### config.mk
export PLATFORM = asap7
export DESIGN_NAME = counter_seq_arbiter
export DESIGN_NICKNAME = d
export VERILOG_FILES = /design/src/rtl/counter_seq_arbiter_pkg.sv /design/src/rtl/counter_seq_arbiter_arb.sv /design/src/rtl/counter_seq_arbiter.sv
export SDC_FILE = /design/constraint.sdc
export NUM_CORES = 1
export LEC_CHECK = 0
export BUFFER_PORTS_ARGS = -buffer_cell BUFx2_ASAP7_75t_R
export CAP_MARGIN = 20
export CORE_ASPECT_RATIO = 0.7
export CORE_MARGIN = 1.5
export CORE_UTILIZATION = 36
export CORNER = WC
export DETAILED_ROUTE_END_ITERATION = 6
export SYNTH_ARGS = -nofsm -noshare
export SYNTH_HDL_FRONTEND = slang
export SYNTH_SLANG_ARGS = --single-unit
### constraint.sdc
# times in ps, capacitances in fF
create_clock -name CLK -period 370 [get_ports CLK]
set_input_delay 55.5 -clock CLK [delete_from_list [all_inputs] [get_ports CLK]]
set_output_delay 55.5 -clock CLK [all_outputs]
set_load 0.5 [all_outputs]
### src/rtl/counter_seq_arbiter_pkg.sv
// Shared constants for the counter sequencing arbiter: counter4b mode
// encodings, FSM state encoding and the default counter width.
package counter_seq_arbiter_pkg;

   localparam int DEF_WIDTH = 4;

   localparam logic [1:0] MODO_UP1  = 2'b00;
   localparam logic [1:0] MODO_DN1  = 2'b01;
   localparam logic [1:0] MODO_UP3  = 2'b10;
   localparam logic [1:0] MODO_LOAD = 2'b11;

   typedef enum logic [1:0] {
      ST_IDLE = 2'd0,
      ST_LOAD = 2'd1,
      ST_RUN  = 2'd2,
      ST_DONE = 2'd3
   } state_t;

endpackage

### src/rtl/counter_seq_arbiter_arb.sv
// Two-way round-robin arbiter. Purely combinational: i_ptr=0 favours
// requester 0 when both request, i_ptr=1 favours requester 1. A lone
// request always wins regardless of the pointer.
module rr_arbiter2
   import counter_seq_arbiter_pkg::*;
(
   input  logic [1:0] i_req,
   input  logic       i_ptr,
   output logic [1:0] o_gnt
);

   // one-hot grant from request pattern and priority pointer
   always_comb begin
      o_gnt = 2'b00;
      case (i_req)
         2'b01:   o_gnt = 2'b01;
         2'b10:   o_gnt = 2'b10;
         2'b11:   o_gnt = i_ptr ? 2'b10 : 2'b01;
         default: o_gnt = 2'b00;
      endcase
   end

endmodule

### src/rtl/counter_seq_arbiter.sv
// Shares one counter4b between two requesters. The arbiter picks a winner,
// the FSM loads the start value, runs N count cycles, then reports the final
// Q, the number of RCO wraps seen and whether LOAD failed to confirm.
module counter_seq_arbiter
   import counter_seq_arbiter_pkg::*;
#(
   parameter int WIDTH  = DEF_WIDTH,
   parameter int STEP_W = 8,
   parameter int WRAP_W = 4
) (
   input  logic                  CLK,
   input  logic                  RESET,
   input  logic [1:0]            req,
   input  logic [3:0]            req_mode,
   input  logic [2*WIDTH-1:0]    req_start,
   input  logic [2*STEP_W-1:0]   req_steps,
   output logic [1:0]            grant,
   output logic [1:0]            done,
   output logic [WIDTH-1:0]      result_q,
   output logic [WRAP_W-1:0]     result_wraps,
   output logic                  result_err,
   output logic                  ENABLE,
   output logic [1:0]            MODO,
   output logic [WIDTH-1:0]      D,
   input  logic [WIDTH-1:0]      Q,
   input  logic                  RCO,
   input  logic                  LOAD
);

   state_t              r_state;
   state_t              w_next;
   logic [1:0]          r_grant;
   logic                r_ptr;
   logic [WIDTH-1:0]    r_start;
   logic [1:0]          r_mode;
   logic [STEP_W-1:0]   r_steps;
   logic [STEP_W-1:0]   r_rem;
   logic                r_first;
   logic [WRAP_W-1:0]   r_wraps;
   logic                r_err;
   logic [WIDTH-1:0]    r_res_q;
   logic [WRAP_W-1:0]   r_res_wraps;
   logic                r_res_err;

   logic [1:0]          w_arb_gnt;
   logic                w_sel;
   logic                w_req_g;
   logic [WRAP_W-1:0]   w_wraps_fin;

   // Saturating increment: the wrap count sticks at all-ones.
   function automatic logic [WRAP_W-1:0] sat_inc(input logic [WRAP_W-1:0] v,
                                                 input logic inc);
      if (inc && (v != {WRAP_W{1'b1}}))
         return v + WRAP_W'(1);
      return v;
   endfunction

   rr_arbiter2 u_arb (
      .i_req (req),
      .i_ptr (r_ptr),
      .o_gnt (w_arb_gnt)
   );

   assign w_sel       = w_arb_gnt[1];
   assign w_req_g     = |(req & r_grant);
   assign w_wraps_fin = sat_inc(r_wraps, RCO);
   assign grant       = r_grant;

   // state register
   always_ff @(posedge CLK or negedge RESET) begin
      if (!RESET) r_state <= ST_IDLE;
      else        r_state <= w_next;
   end

   // next state, counter pins, done pulse and result presentation
   always_comb begin
      w_next       = r_state;
      ENABLE       = 1'b0;
      MODO         = MODO_UP1;
      D            = '0;
      done         = 2'b00;
      result_q     = r_res_q;
      result_wraps = r_res_wraps;
      result_err   = r_res_err;
      case (r_state)
         ST_IDLE: begin
            if (|req) w_next = ST_LOAD;
         end
         ST_LOAD: begin
            ENABLE = 1'b1;
            MODO   = MODO_LOAD;
            D      = r_start;
            if (!w_req_g)
               w_next = ST_IDLE;
            else if ((r_mode == MODO_LOAD) || (r_steps == '0))
               w_next = ST_DONE;
            else
               w_next = ST_RUN;
         end
         ST_RUN: begin
            ENABLE = 1'b1;
            MODO   = r_mode;
            D      = r_start;
            // remaining==0 is unreachable but still exits rather than wrapping
            if (!w_req_g)
               w_next = ST_IDLE;
            else if (r_rem <= STEP_W'(1))
               w_next = ST_DONE;
         end
         ST_DONE: begin
            done         = r_grant;
            result_q     = Q;
            result_wraps = w_wraps_fin;
            result_err   = r_err;
            w_next       = ST_IDLE;
         end
         default: w_next = ST_IDLE;
      endcase
   end

   // command latch at grant time; data only, no reset needed
   always_ff @(posedge CLK) begin
      if ((r_state == ST_IDLE) && (|req)) begin
         r_start <= w_sel ? req_start[2*WIDTH-1:WIDTH]   : req_start[WIDTH-1:0];
         r_mode  <= w_sel ? req_mode[3:2]                : req_mode[1:0];
         r_steps <= w_sel ? req_steps[2*STEP_W-1:STEP_W] : req_steps[STEP_W-1:0];
      end
   end

   // grant, pointer, step/wrap/error tracking and held results
   always_ff @(posedge CLK or negedge RESET) begin
      if (!RESET) begin
         r_grant     <= 2'b00;
         r_ptr       <= 1'b0;
         r_rem       <= '0;
         r_first     <= 1'b0;
         r_wraps     <= '0;
         r_err       <= 1'b0;
         r_res_q     <= '0;
         r_res_wraps <= '0;
         r_res_err   <= 1'b0;
      end else begin
         case (r_state)
            ST_IDLE: begin
               if (|req) r_grant <= w_arb_gnt;
            end
            ST_LOAD: begin
               r_wraps <= '0;
               r_err   <= 1'b0;
               r_rem   <= r_steps;
               r_first <= 1'b1;
               if (!w_req_g) begin
                  r_grant <= 2'b00;
                  r_ptr   <= r_grant[0];
               end
            end
            ST_RUN: begin
               r_first <= 1'b0;
               if (r_rem != '0) r_rem <= r_rem - STEP_W'(1);
               // first RUN cycle must see the counter confirm the load;
               // its RCO reflects the load itself, so it is not a wrap
               if (r_first && !LOAD) r_err <= 1'b1;
               if (!r_first) r_wraps <= sat_inc(r_wraps, RCO);
               if (!w_req_g) begin
                  r_grant <= 2'b00;
                  r_ptr   <= r_grant[0];
               end
            end
            ST_DONE: begin
               r_res_q     <= Q;
               r_res_wraps <= w_wraps_fin;
               r_res_err   <= r_err;
               r_grant     <= 2'b00;
               r_ptr       <= r_grant[0];
            end
            default: r_grant <= 2'b00;
         endcase
      end
   end

endmodule

==> impl_metrics.toml, run 1 <==
[outcome]
status = "finished, violations left"
violations = "negative hold slack, negative setup slack"

[detailed_routing]
ant_nets = 0
drtPass1Iterations = 4
dr.first_iter.drc_count = 81
dr_total_vias = 3063
wl_m2_um = 343
viasPerCell = 6.503
wirelength_um = 881
post_drt_wl_per_cell_um = 1.870
wl_m3_um = 408
wl_m4_um = 91
route.detailed.drc = 0

[synth]
yosysUniqueCellTypes = 34
ys_seq_area_share_pct = 41.06
synth.top_cell.area_share_pct = 29.65
synth.avg_cell_area_um2 = 0.1393
synth.largest_area_cell = "DFFASRHQNx1"
synthesis.area_um2 = 35.79
syn_inst = 257
synth_warnings = 1
ys_ff_latch = 42
synth.top_cells.by_area = "DFFASRHQNx1 30%, DFFHQNx1 11%, AO21x1 6.1%"

[placed_design]
place_area_um2 = 44.76
io_buffer_count = 57
gp_congestion = 0.5125
post-dp-hpwl_um = 626.4
place_inst = 425
pre_cts_slack_ps = -11.51

[cells_and_area]
nFillCells = 509
nets = 448
final_area_um2 = 51.39
syn_to_final_growth_pct = 43.58
fin_cells = 471
drive_gt1_share_pct = 54.50
antenna_cells = 0

[clocking]
path_clk_slew_ps = 40
cts_made_buffers = 5
clk_latency_ps = 84
htree_levels = 2
clock_path_buffers = 2
tritoncts = "built"
clock-sinks = 42
cts_root_buf = "BUFx4"

[worst_hold_path]
min_path_type = "in -> async"

[grt]
overflow = 0
grt_first_pass_wirelength_mm = 1.337
track_usage_pct = 6.182
grt_start_max_net_pins = 29
first_global_vias = 2815

[critical_path]
critical_path.cell_chain = "OR4x1, AND3x1, XNOR2x2, AO21x1, BUFx3"
crit_required_ps = 315
arrival_ps = 417
path_max_fanout = 5
crit_buf_inv = 1
cp-start-kind = "flop"
crit_slowest_cell = "DFFASRHQNx1"
worst_setup_path_end_kind = "output port"
critical-path-top-delay-family = "flip-flops"
slowest_delay_ps = 120
worstSetupPathType = "reg -> out"

[timing]
fin_setup_tns_ps = -1455
rsz0062_at_grt = "yes"
fin_crit_sh_pct = 127.6
maxSlewViolCount = 0
finalSetupViolations = 30
clock.fmax_mhz = 2118
worst_pin_slew_ps = 194.3
hold_ws_ps = -1.426
setup_slack_ps = -102.1
min_period_ps = 472.1
final_hold_viol_count = 3
fin_worst_skew_ps = 7.131
slew_headroom_pct = 39.28

[floorplan]
initial_core_util_pct = 37.20
die_area_um2 = 169.2
fp.coreArea_um2 = 96.23
rows = 30
die_w_um = 14.92
ios = 58
die_h_um = 11.34

[run]
drv_cap = 0

[power_and_ir_drop]
ir_drop_uv = 4307
p_leak_nw = 598.9
powerDensity_mw_per_mm2 = 14660
## synthesized netlist by cell type
master	number
OA31x2	6
AO221x1	2
OR4x1	1
BUFx6f	4
XOR2x2	1
BUFx2	8
AO32x1	4
AOI22x1	4
AO21x1	25
AND2x2	17
NAND2x2	1
NAND2x1	15
AND4x2	6
OA21x2	6
TIEHIx1	1
XNOR2x2	2
OA211x2	5
AO22x1	11
OAI21x1	5
DFFASRHQNx1	28
AOI211x1	4
OR3x1	6
AND4x1	6
OR2x2	9
AND2x4	2
INVx1	31
DFFHQNx1	14
OA33x2	1
AND3x1	9
NOR2x1	9
AND5x1	2
AO33x2	1
BUFx3	2
AOI21x1	9
## layout make-up
class,count,area (µm²),share of cell area (%)
multi-input combinational,170,19.52,37.99
sequential,42,14.70,28.60
timing repair buffer,132,12.00,23.35
tap,60,1.750,3.404
inverter,31,1.443,2.809
tie,28,1.225,2.383
clock buffer,5,0.5103,0.9929
clock inverter,3,0.2479,0.4823
## metrics by stage
| step | util, % | power [W] |
|---|---|---|
| final | 53.41 | 0.0007537 |
| after global routing | 53.41 | 0.0007829 |
| after detailed placement | 46.52 | 0.0005607 |
| after CTS | 50.56 | 0.0006872 |
| after floorplan | - | 0.0004664 |
| after global placement | 46.52 | 0.0005585 |
## repair_timing
action / in CTS / in global routing
pin swaps: 10 / 17
setup buffers: 20 / 12
hold endpoints to repair: 1 / 1
hold buffers: 1 / 1
endpoints found under the setup margin: 30 / 41
cloned: 2 / 3
resized for setup: 51 / 45
## report_power, final
| group | total, W | leakage (nW) | switching (W) | internal (W) |
|---|---|---|---|---|
| Sequential | 0.000217 | 109 | 0.0000378 | 0.000179 |
| Combinational | 0.000476 | 478 | 0.000199 | 0.000276 |
| Clock | 0.0000607 | 12.1 | 0.0000382 | 0.0000224 |
| Total | 0.000754 | 599 | 0.000275 | 0.000478 |
## kinds of logic (layout without fill, tap and decap cells)
logic type                count (synthesis)  count (layout)  share of synthesized area, %
other                                     1              28                        0.1222
buffers and inverters                    45             171                         7.536
DFF                                      42              42                         41.06
AOI/OAI and AO/OA                        83              84                         28.23
xor gates and xnor gates                  3               3                         1.344
and+or+nand+nor                          83              83                         21.71
## cell usage in the layout, fill, tap and decap left out, drive strengths merged, types with 2 or more instances in the layout
master and count:
BUF 137, INV 34, DFFASRHQN 28, TIEHI 28, AO21 25, AND2 19, NAND2 16, DFFHQN 14
AND4 12, AO22 11, AOI21 9, AND3 9, OR2 9, NOR2 9, OA21 6, OR3 6
OA211 6, OA31 6, OAI21 5, AOI211 4, AO32 4, AOI22 4, XNOR2 2, AND5 2
AO221 2
## state kept, by name, summed over array words and instances, names as in the netlist
name	count
r_mode	2
r_state	2
r_steps	8
r_res_q	4
r_ptr	1
r_start	4
r_res_wraps	4
r_rem	8
grant	2
r_wraps	4
r_res_err	1
r_err	1
r_first	1
## metal layers
layer / vias to the layer above / share of wire (%) / global-route usage, %
M1: 1183 / - / -
M3: 176 / 46 / 11.32
M5: 0 / 4.3 / 2.339
M7: - / 0 / 0
M4: 37 / 10 / 2.807
M2: 1667 / 39 / 13.85
M6: 0 / 0 / 0
## final timing paths
check                                        from                    to  slack, ps  cells after the start
max                        r_wraps[0]$_DFFE_PN0P_       result_wraps[1]       -102                      5
min                                         RESET  r_res_q[0]$_DFF_PN0_         -1                      1
max reg2reg                r_state[1]$_DFFE_PN0P_  grant[1]$_DFFE_PN0P_        -29                      9
min reg2reg                  grant[0]$_DFFE_PN0P_     r_ptr$_DFFE_PN0P_         83                      1
max in group asynchronous                   RESET  r_rem[5]$_DFFE_PN0P_        323                      1
min in group CLK                             Q[1]  r_res_q[1]$_DFF_PN0_          5                      2
Power figures use the tool's default switching activity.
==> inputs of run 2 (changes only) <==
--- a/config.mk
+++ b/config.mk
@@ -5,13 +5,15 @@
 export SDC_FILE = /design/constraint.sdc
 export NUM_CORES = 1
 export LEC_CHECK = 0
-export BUFFER_PORTS_ARGS = -buffer_cell BUFx2_ASAP7_75t_R
 export CAP_MARGIN = 20
 export CORE_ASPECT_RATIO = 0.7
 export CORE_MARGIN = 1.5
-export CORE_UTILIZATION = 36
+export CORE_UTILIZATION = 50
 export CORNER = WC
 export DETAILED_ROUTE_END_ITERATION = 6
+export DONT_BUFFER_PORTS = 1
+export PLACE_DENSITY = 0.7
+export SETUP_SLACK_MARGIN = 30.0
 export SYNTH_ARGS = -nofsm -noshare
 export SYNTH_HDL_FRONTEND = slang
 export SYNTH_SLANG_ARGS = --single-unit
==> run 2 against run 1 <==
Against the previous run:
- the run ends with negative setup slack unresolved
- combinational power decreased by 5.0%
- clock power increased by 14%
- critical path type unchanged
- first-iteration DRC count decreased by 12%
- count of clock-buffer cells in the layout increased by 1
- final cell count decreased by 6.2%
- setup slack improved by 14 ps
- cell area decreased by 2.4%
- sequential power about the same
- register-to-register slack got worse by 30 ps
- non-clock buffer count decreased by 21
- die area decreased by 22%
==> impl_metrics.toml, run 2 (synthesis gave the netlist of run 1 again) <==
[grt]
overflow = 0
track_usage_pct = 8.351
first_global_vias = 2836
grt_start_max_net_pins = 29
grt_first_pass_wirelength_mm = 1.435

[floorplan]
die_area_um2 = 132.1
rows = 25
ios = 58
die_h_um = 10.08
fp.coreArea_um2 = 68.16
initial_core_util_pct = 52.51
die_w_um = 13.11

[placed_design]
io_buffer_count = 0
gp_congestion = 0.5794
place_inst = 347
post-dp-hpwl_um = 562.1

[detailed_routing]
route.detailed.drc = 0
viasPerCell = 7.199
wirelength_um = 985
dr_total_vias = 3182
dr.first_iter.drc_count = 71
ant_nets = 0
post_drt_wl_per_cell_um = 2.229
wl_m3_um = 468
drtPass1Iterations = 4
wl_m4_um = 130
wl_m2_um = 340

[outcome]
status = "finished, violations left"
violations = "negative setup slack"

[critical_path]
worstSetupPathType = "reg -> out"
critical-path-top-delay-family = "flip-flops"
setup.worst_path.end = "result_wraps[1]"
arrival_ps = 402
crit_required_ps = 315
worst_setup_path_end_kind = "output port"
cp-startpoint = "r_wraps[0]$_DFFE_PN0P_"
cp.depth = 4
crit_buf_inv = 0
path_max_fanout = 4
slowest_delay_ps = 130
crit_slowest_cell = "DFFASRHQNx1"
ff2ff_path_depth = 9
reg2reg_setup_slack_ps = -59
r2r-start = "r_state[0]$_DFFE_PN0P_"
critical_path.cell_chain = "OR4x1, AND3x2, XNOR2x2, AO21x1"
cp-start-kind = "flop"
rr_endpoint = "r_wraps[2]$_DFFE_PN0P_"

[worst_hold_path]
min_path_cells = 3
min_path_type = "in -> reg"

[timing]
finalSetupViolations = 49
min_period_ps = 457.7
rsz0062_at_grt = "yes"
clock.fmax_mhz = 2185
fin_crit_sh_pct = 123.7
fin_worst_skew_ps = 10.44
final_hold_viol_count = 0
worst_pin_slew_ps = 197.8
maxSlewViolCount = 0
slew_headroom_pct = 38.18
hold_ws_ps = 4.042
setup_slack_ps = -87.74

[clocking]
htree_levels = 2
cts_made_buffers = 5
clock_path_buffers = 2
clock-sinks = 42
clk_latency_ps = 85
tritoncts = "built"
path_clk_slew_ps = 65
cts_root_buf = "BUFx2"

[cells_and_area]
reg.largest.list = "r_rem (8), r_steps (8)"
nets = 429
drive_gt1_share_pct = 51.02
antenna_cells = 0
nFillCells = 303
fin_cells = 442
final_common_cell = "BUFx2"
syn_to_final_growth_pct = 40.12
layout_common_cells = "74 x BUFx2, 31 x BUFx6f, 28 x INVx1, 28 x DFFASRHQNx1, 28 x TIEHIx1"

[run]
drv_cap = 0

[power_and_ir_drop]
total_power_w = 0.0007381
p_leak_nw = 578.9
ir_drop_uv = 5997
powerDensity_mw_per_mm2 = 14720
-- run 2: cell count changes in the layout (fill, tap and decap cells not counted), sizes merged --
cell and delta:
BUF -20, INV -1, OR2 +1, NOR2 +1
-- run 2: worst min path at each step --
stage | start | to
after floorplan | RESET | grant[0]$_DFFE_PN0P_
after global placement | RESET | r_res_q[1]$_DFF_PN0_
after detailed placement | RESET | r_res_q[1]$_DFF_PN0_
after CTS | req_steps[4] | r_steps[4]$_DFFE_PP_
after global routing | req[0] | r_state[1]$_DFFE_PN0P_
final | req[0] | grant[1]$_DFFE_PN0P_
-- run 2: through the flow --
stage	utilization [%]	TNS (ps)	area, µm²	setup slack (ps)
final	73.58	-2111	50.16	-87.74
after global routing	73.58	-2454	50.16	-103.2
after CTS	69.60	-905.6	47.44	-77.62
after global placement	57.82	0	39.41	4.088
after detailed placement	57.82	-0.02739	39.41	-0.02739
after floorplan	-	0	37.54	18.04
-- run 2: tightest hold or removal path: cells and delay by family --
family                 cells  cell delay, ps
AOI/OAI and AO/OA          2              44
buffers and inverters      1              24
-- run 2: final cells by class --
class | instances | area [µm²] | area share (%)
Timing Repair Buffer | 111 | 10.54 | 21.02
Sequential cell | 42 | 14.70 | 29.30
Inverter | 31 | 1.473 | 2.936
Clock buffer | 6 | 0.8019 | 1.599
Multi-Input combinational cell | 172 | 19.84 | 39.56
Clock inverter | 2 | 0.1166 | 0.2326
Tap cell | 50 | 1.458 | 2.907
Tie cell | 28 | 1.225 | 2.442
-- run 2: per-layer routing --
layer	vias up	part of all wire, %	track usage (%)
M2	1697	35	18.48
M7	-	0	0
M4	59	13	3.797
M6	0	0	0
M1	1147	-	-
M5	0	4.6	2.317
M3	279	48	16.05
-- run 2: power breakdown --
part / switching (W) / leakage, nW / internal [W]
sequential: 0.0000383 / 109 / 0.000179
clock: 0.0000355 / 16.0 / 0.0000334
combinational: 0.000203 / 454 / 0.000249
total: 0.000277 / 579 / 0.000461
-- run 2: timing repair --
item,4_1_cts,5_1_grt
setup buffers,26,11
gates cloned,6,0
pin swaps,31,11
endpoints found under the setup margin,39,49
endpoints found under the hold margin,46,8
resized for setup,75,24
hold buffers,33,11
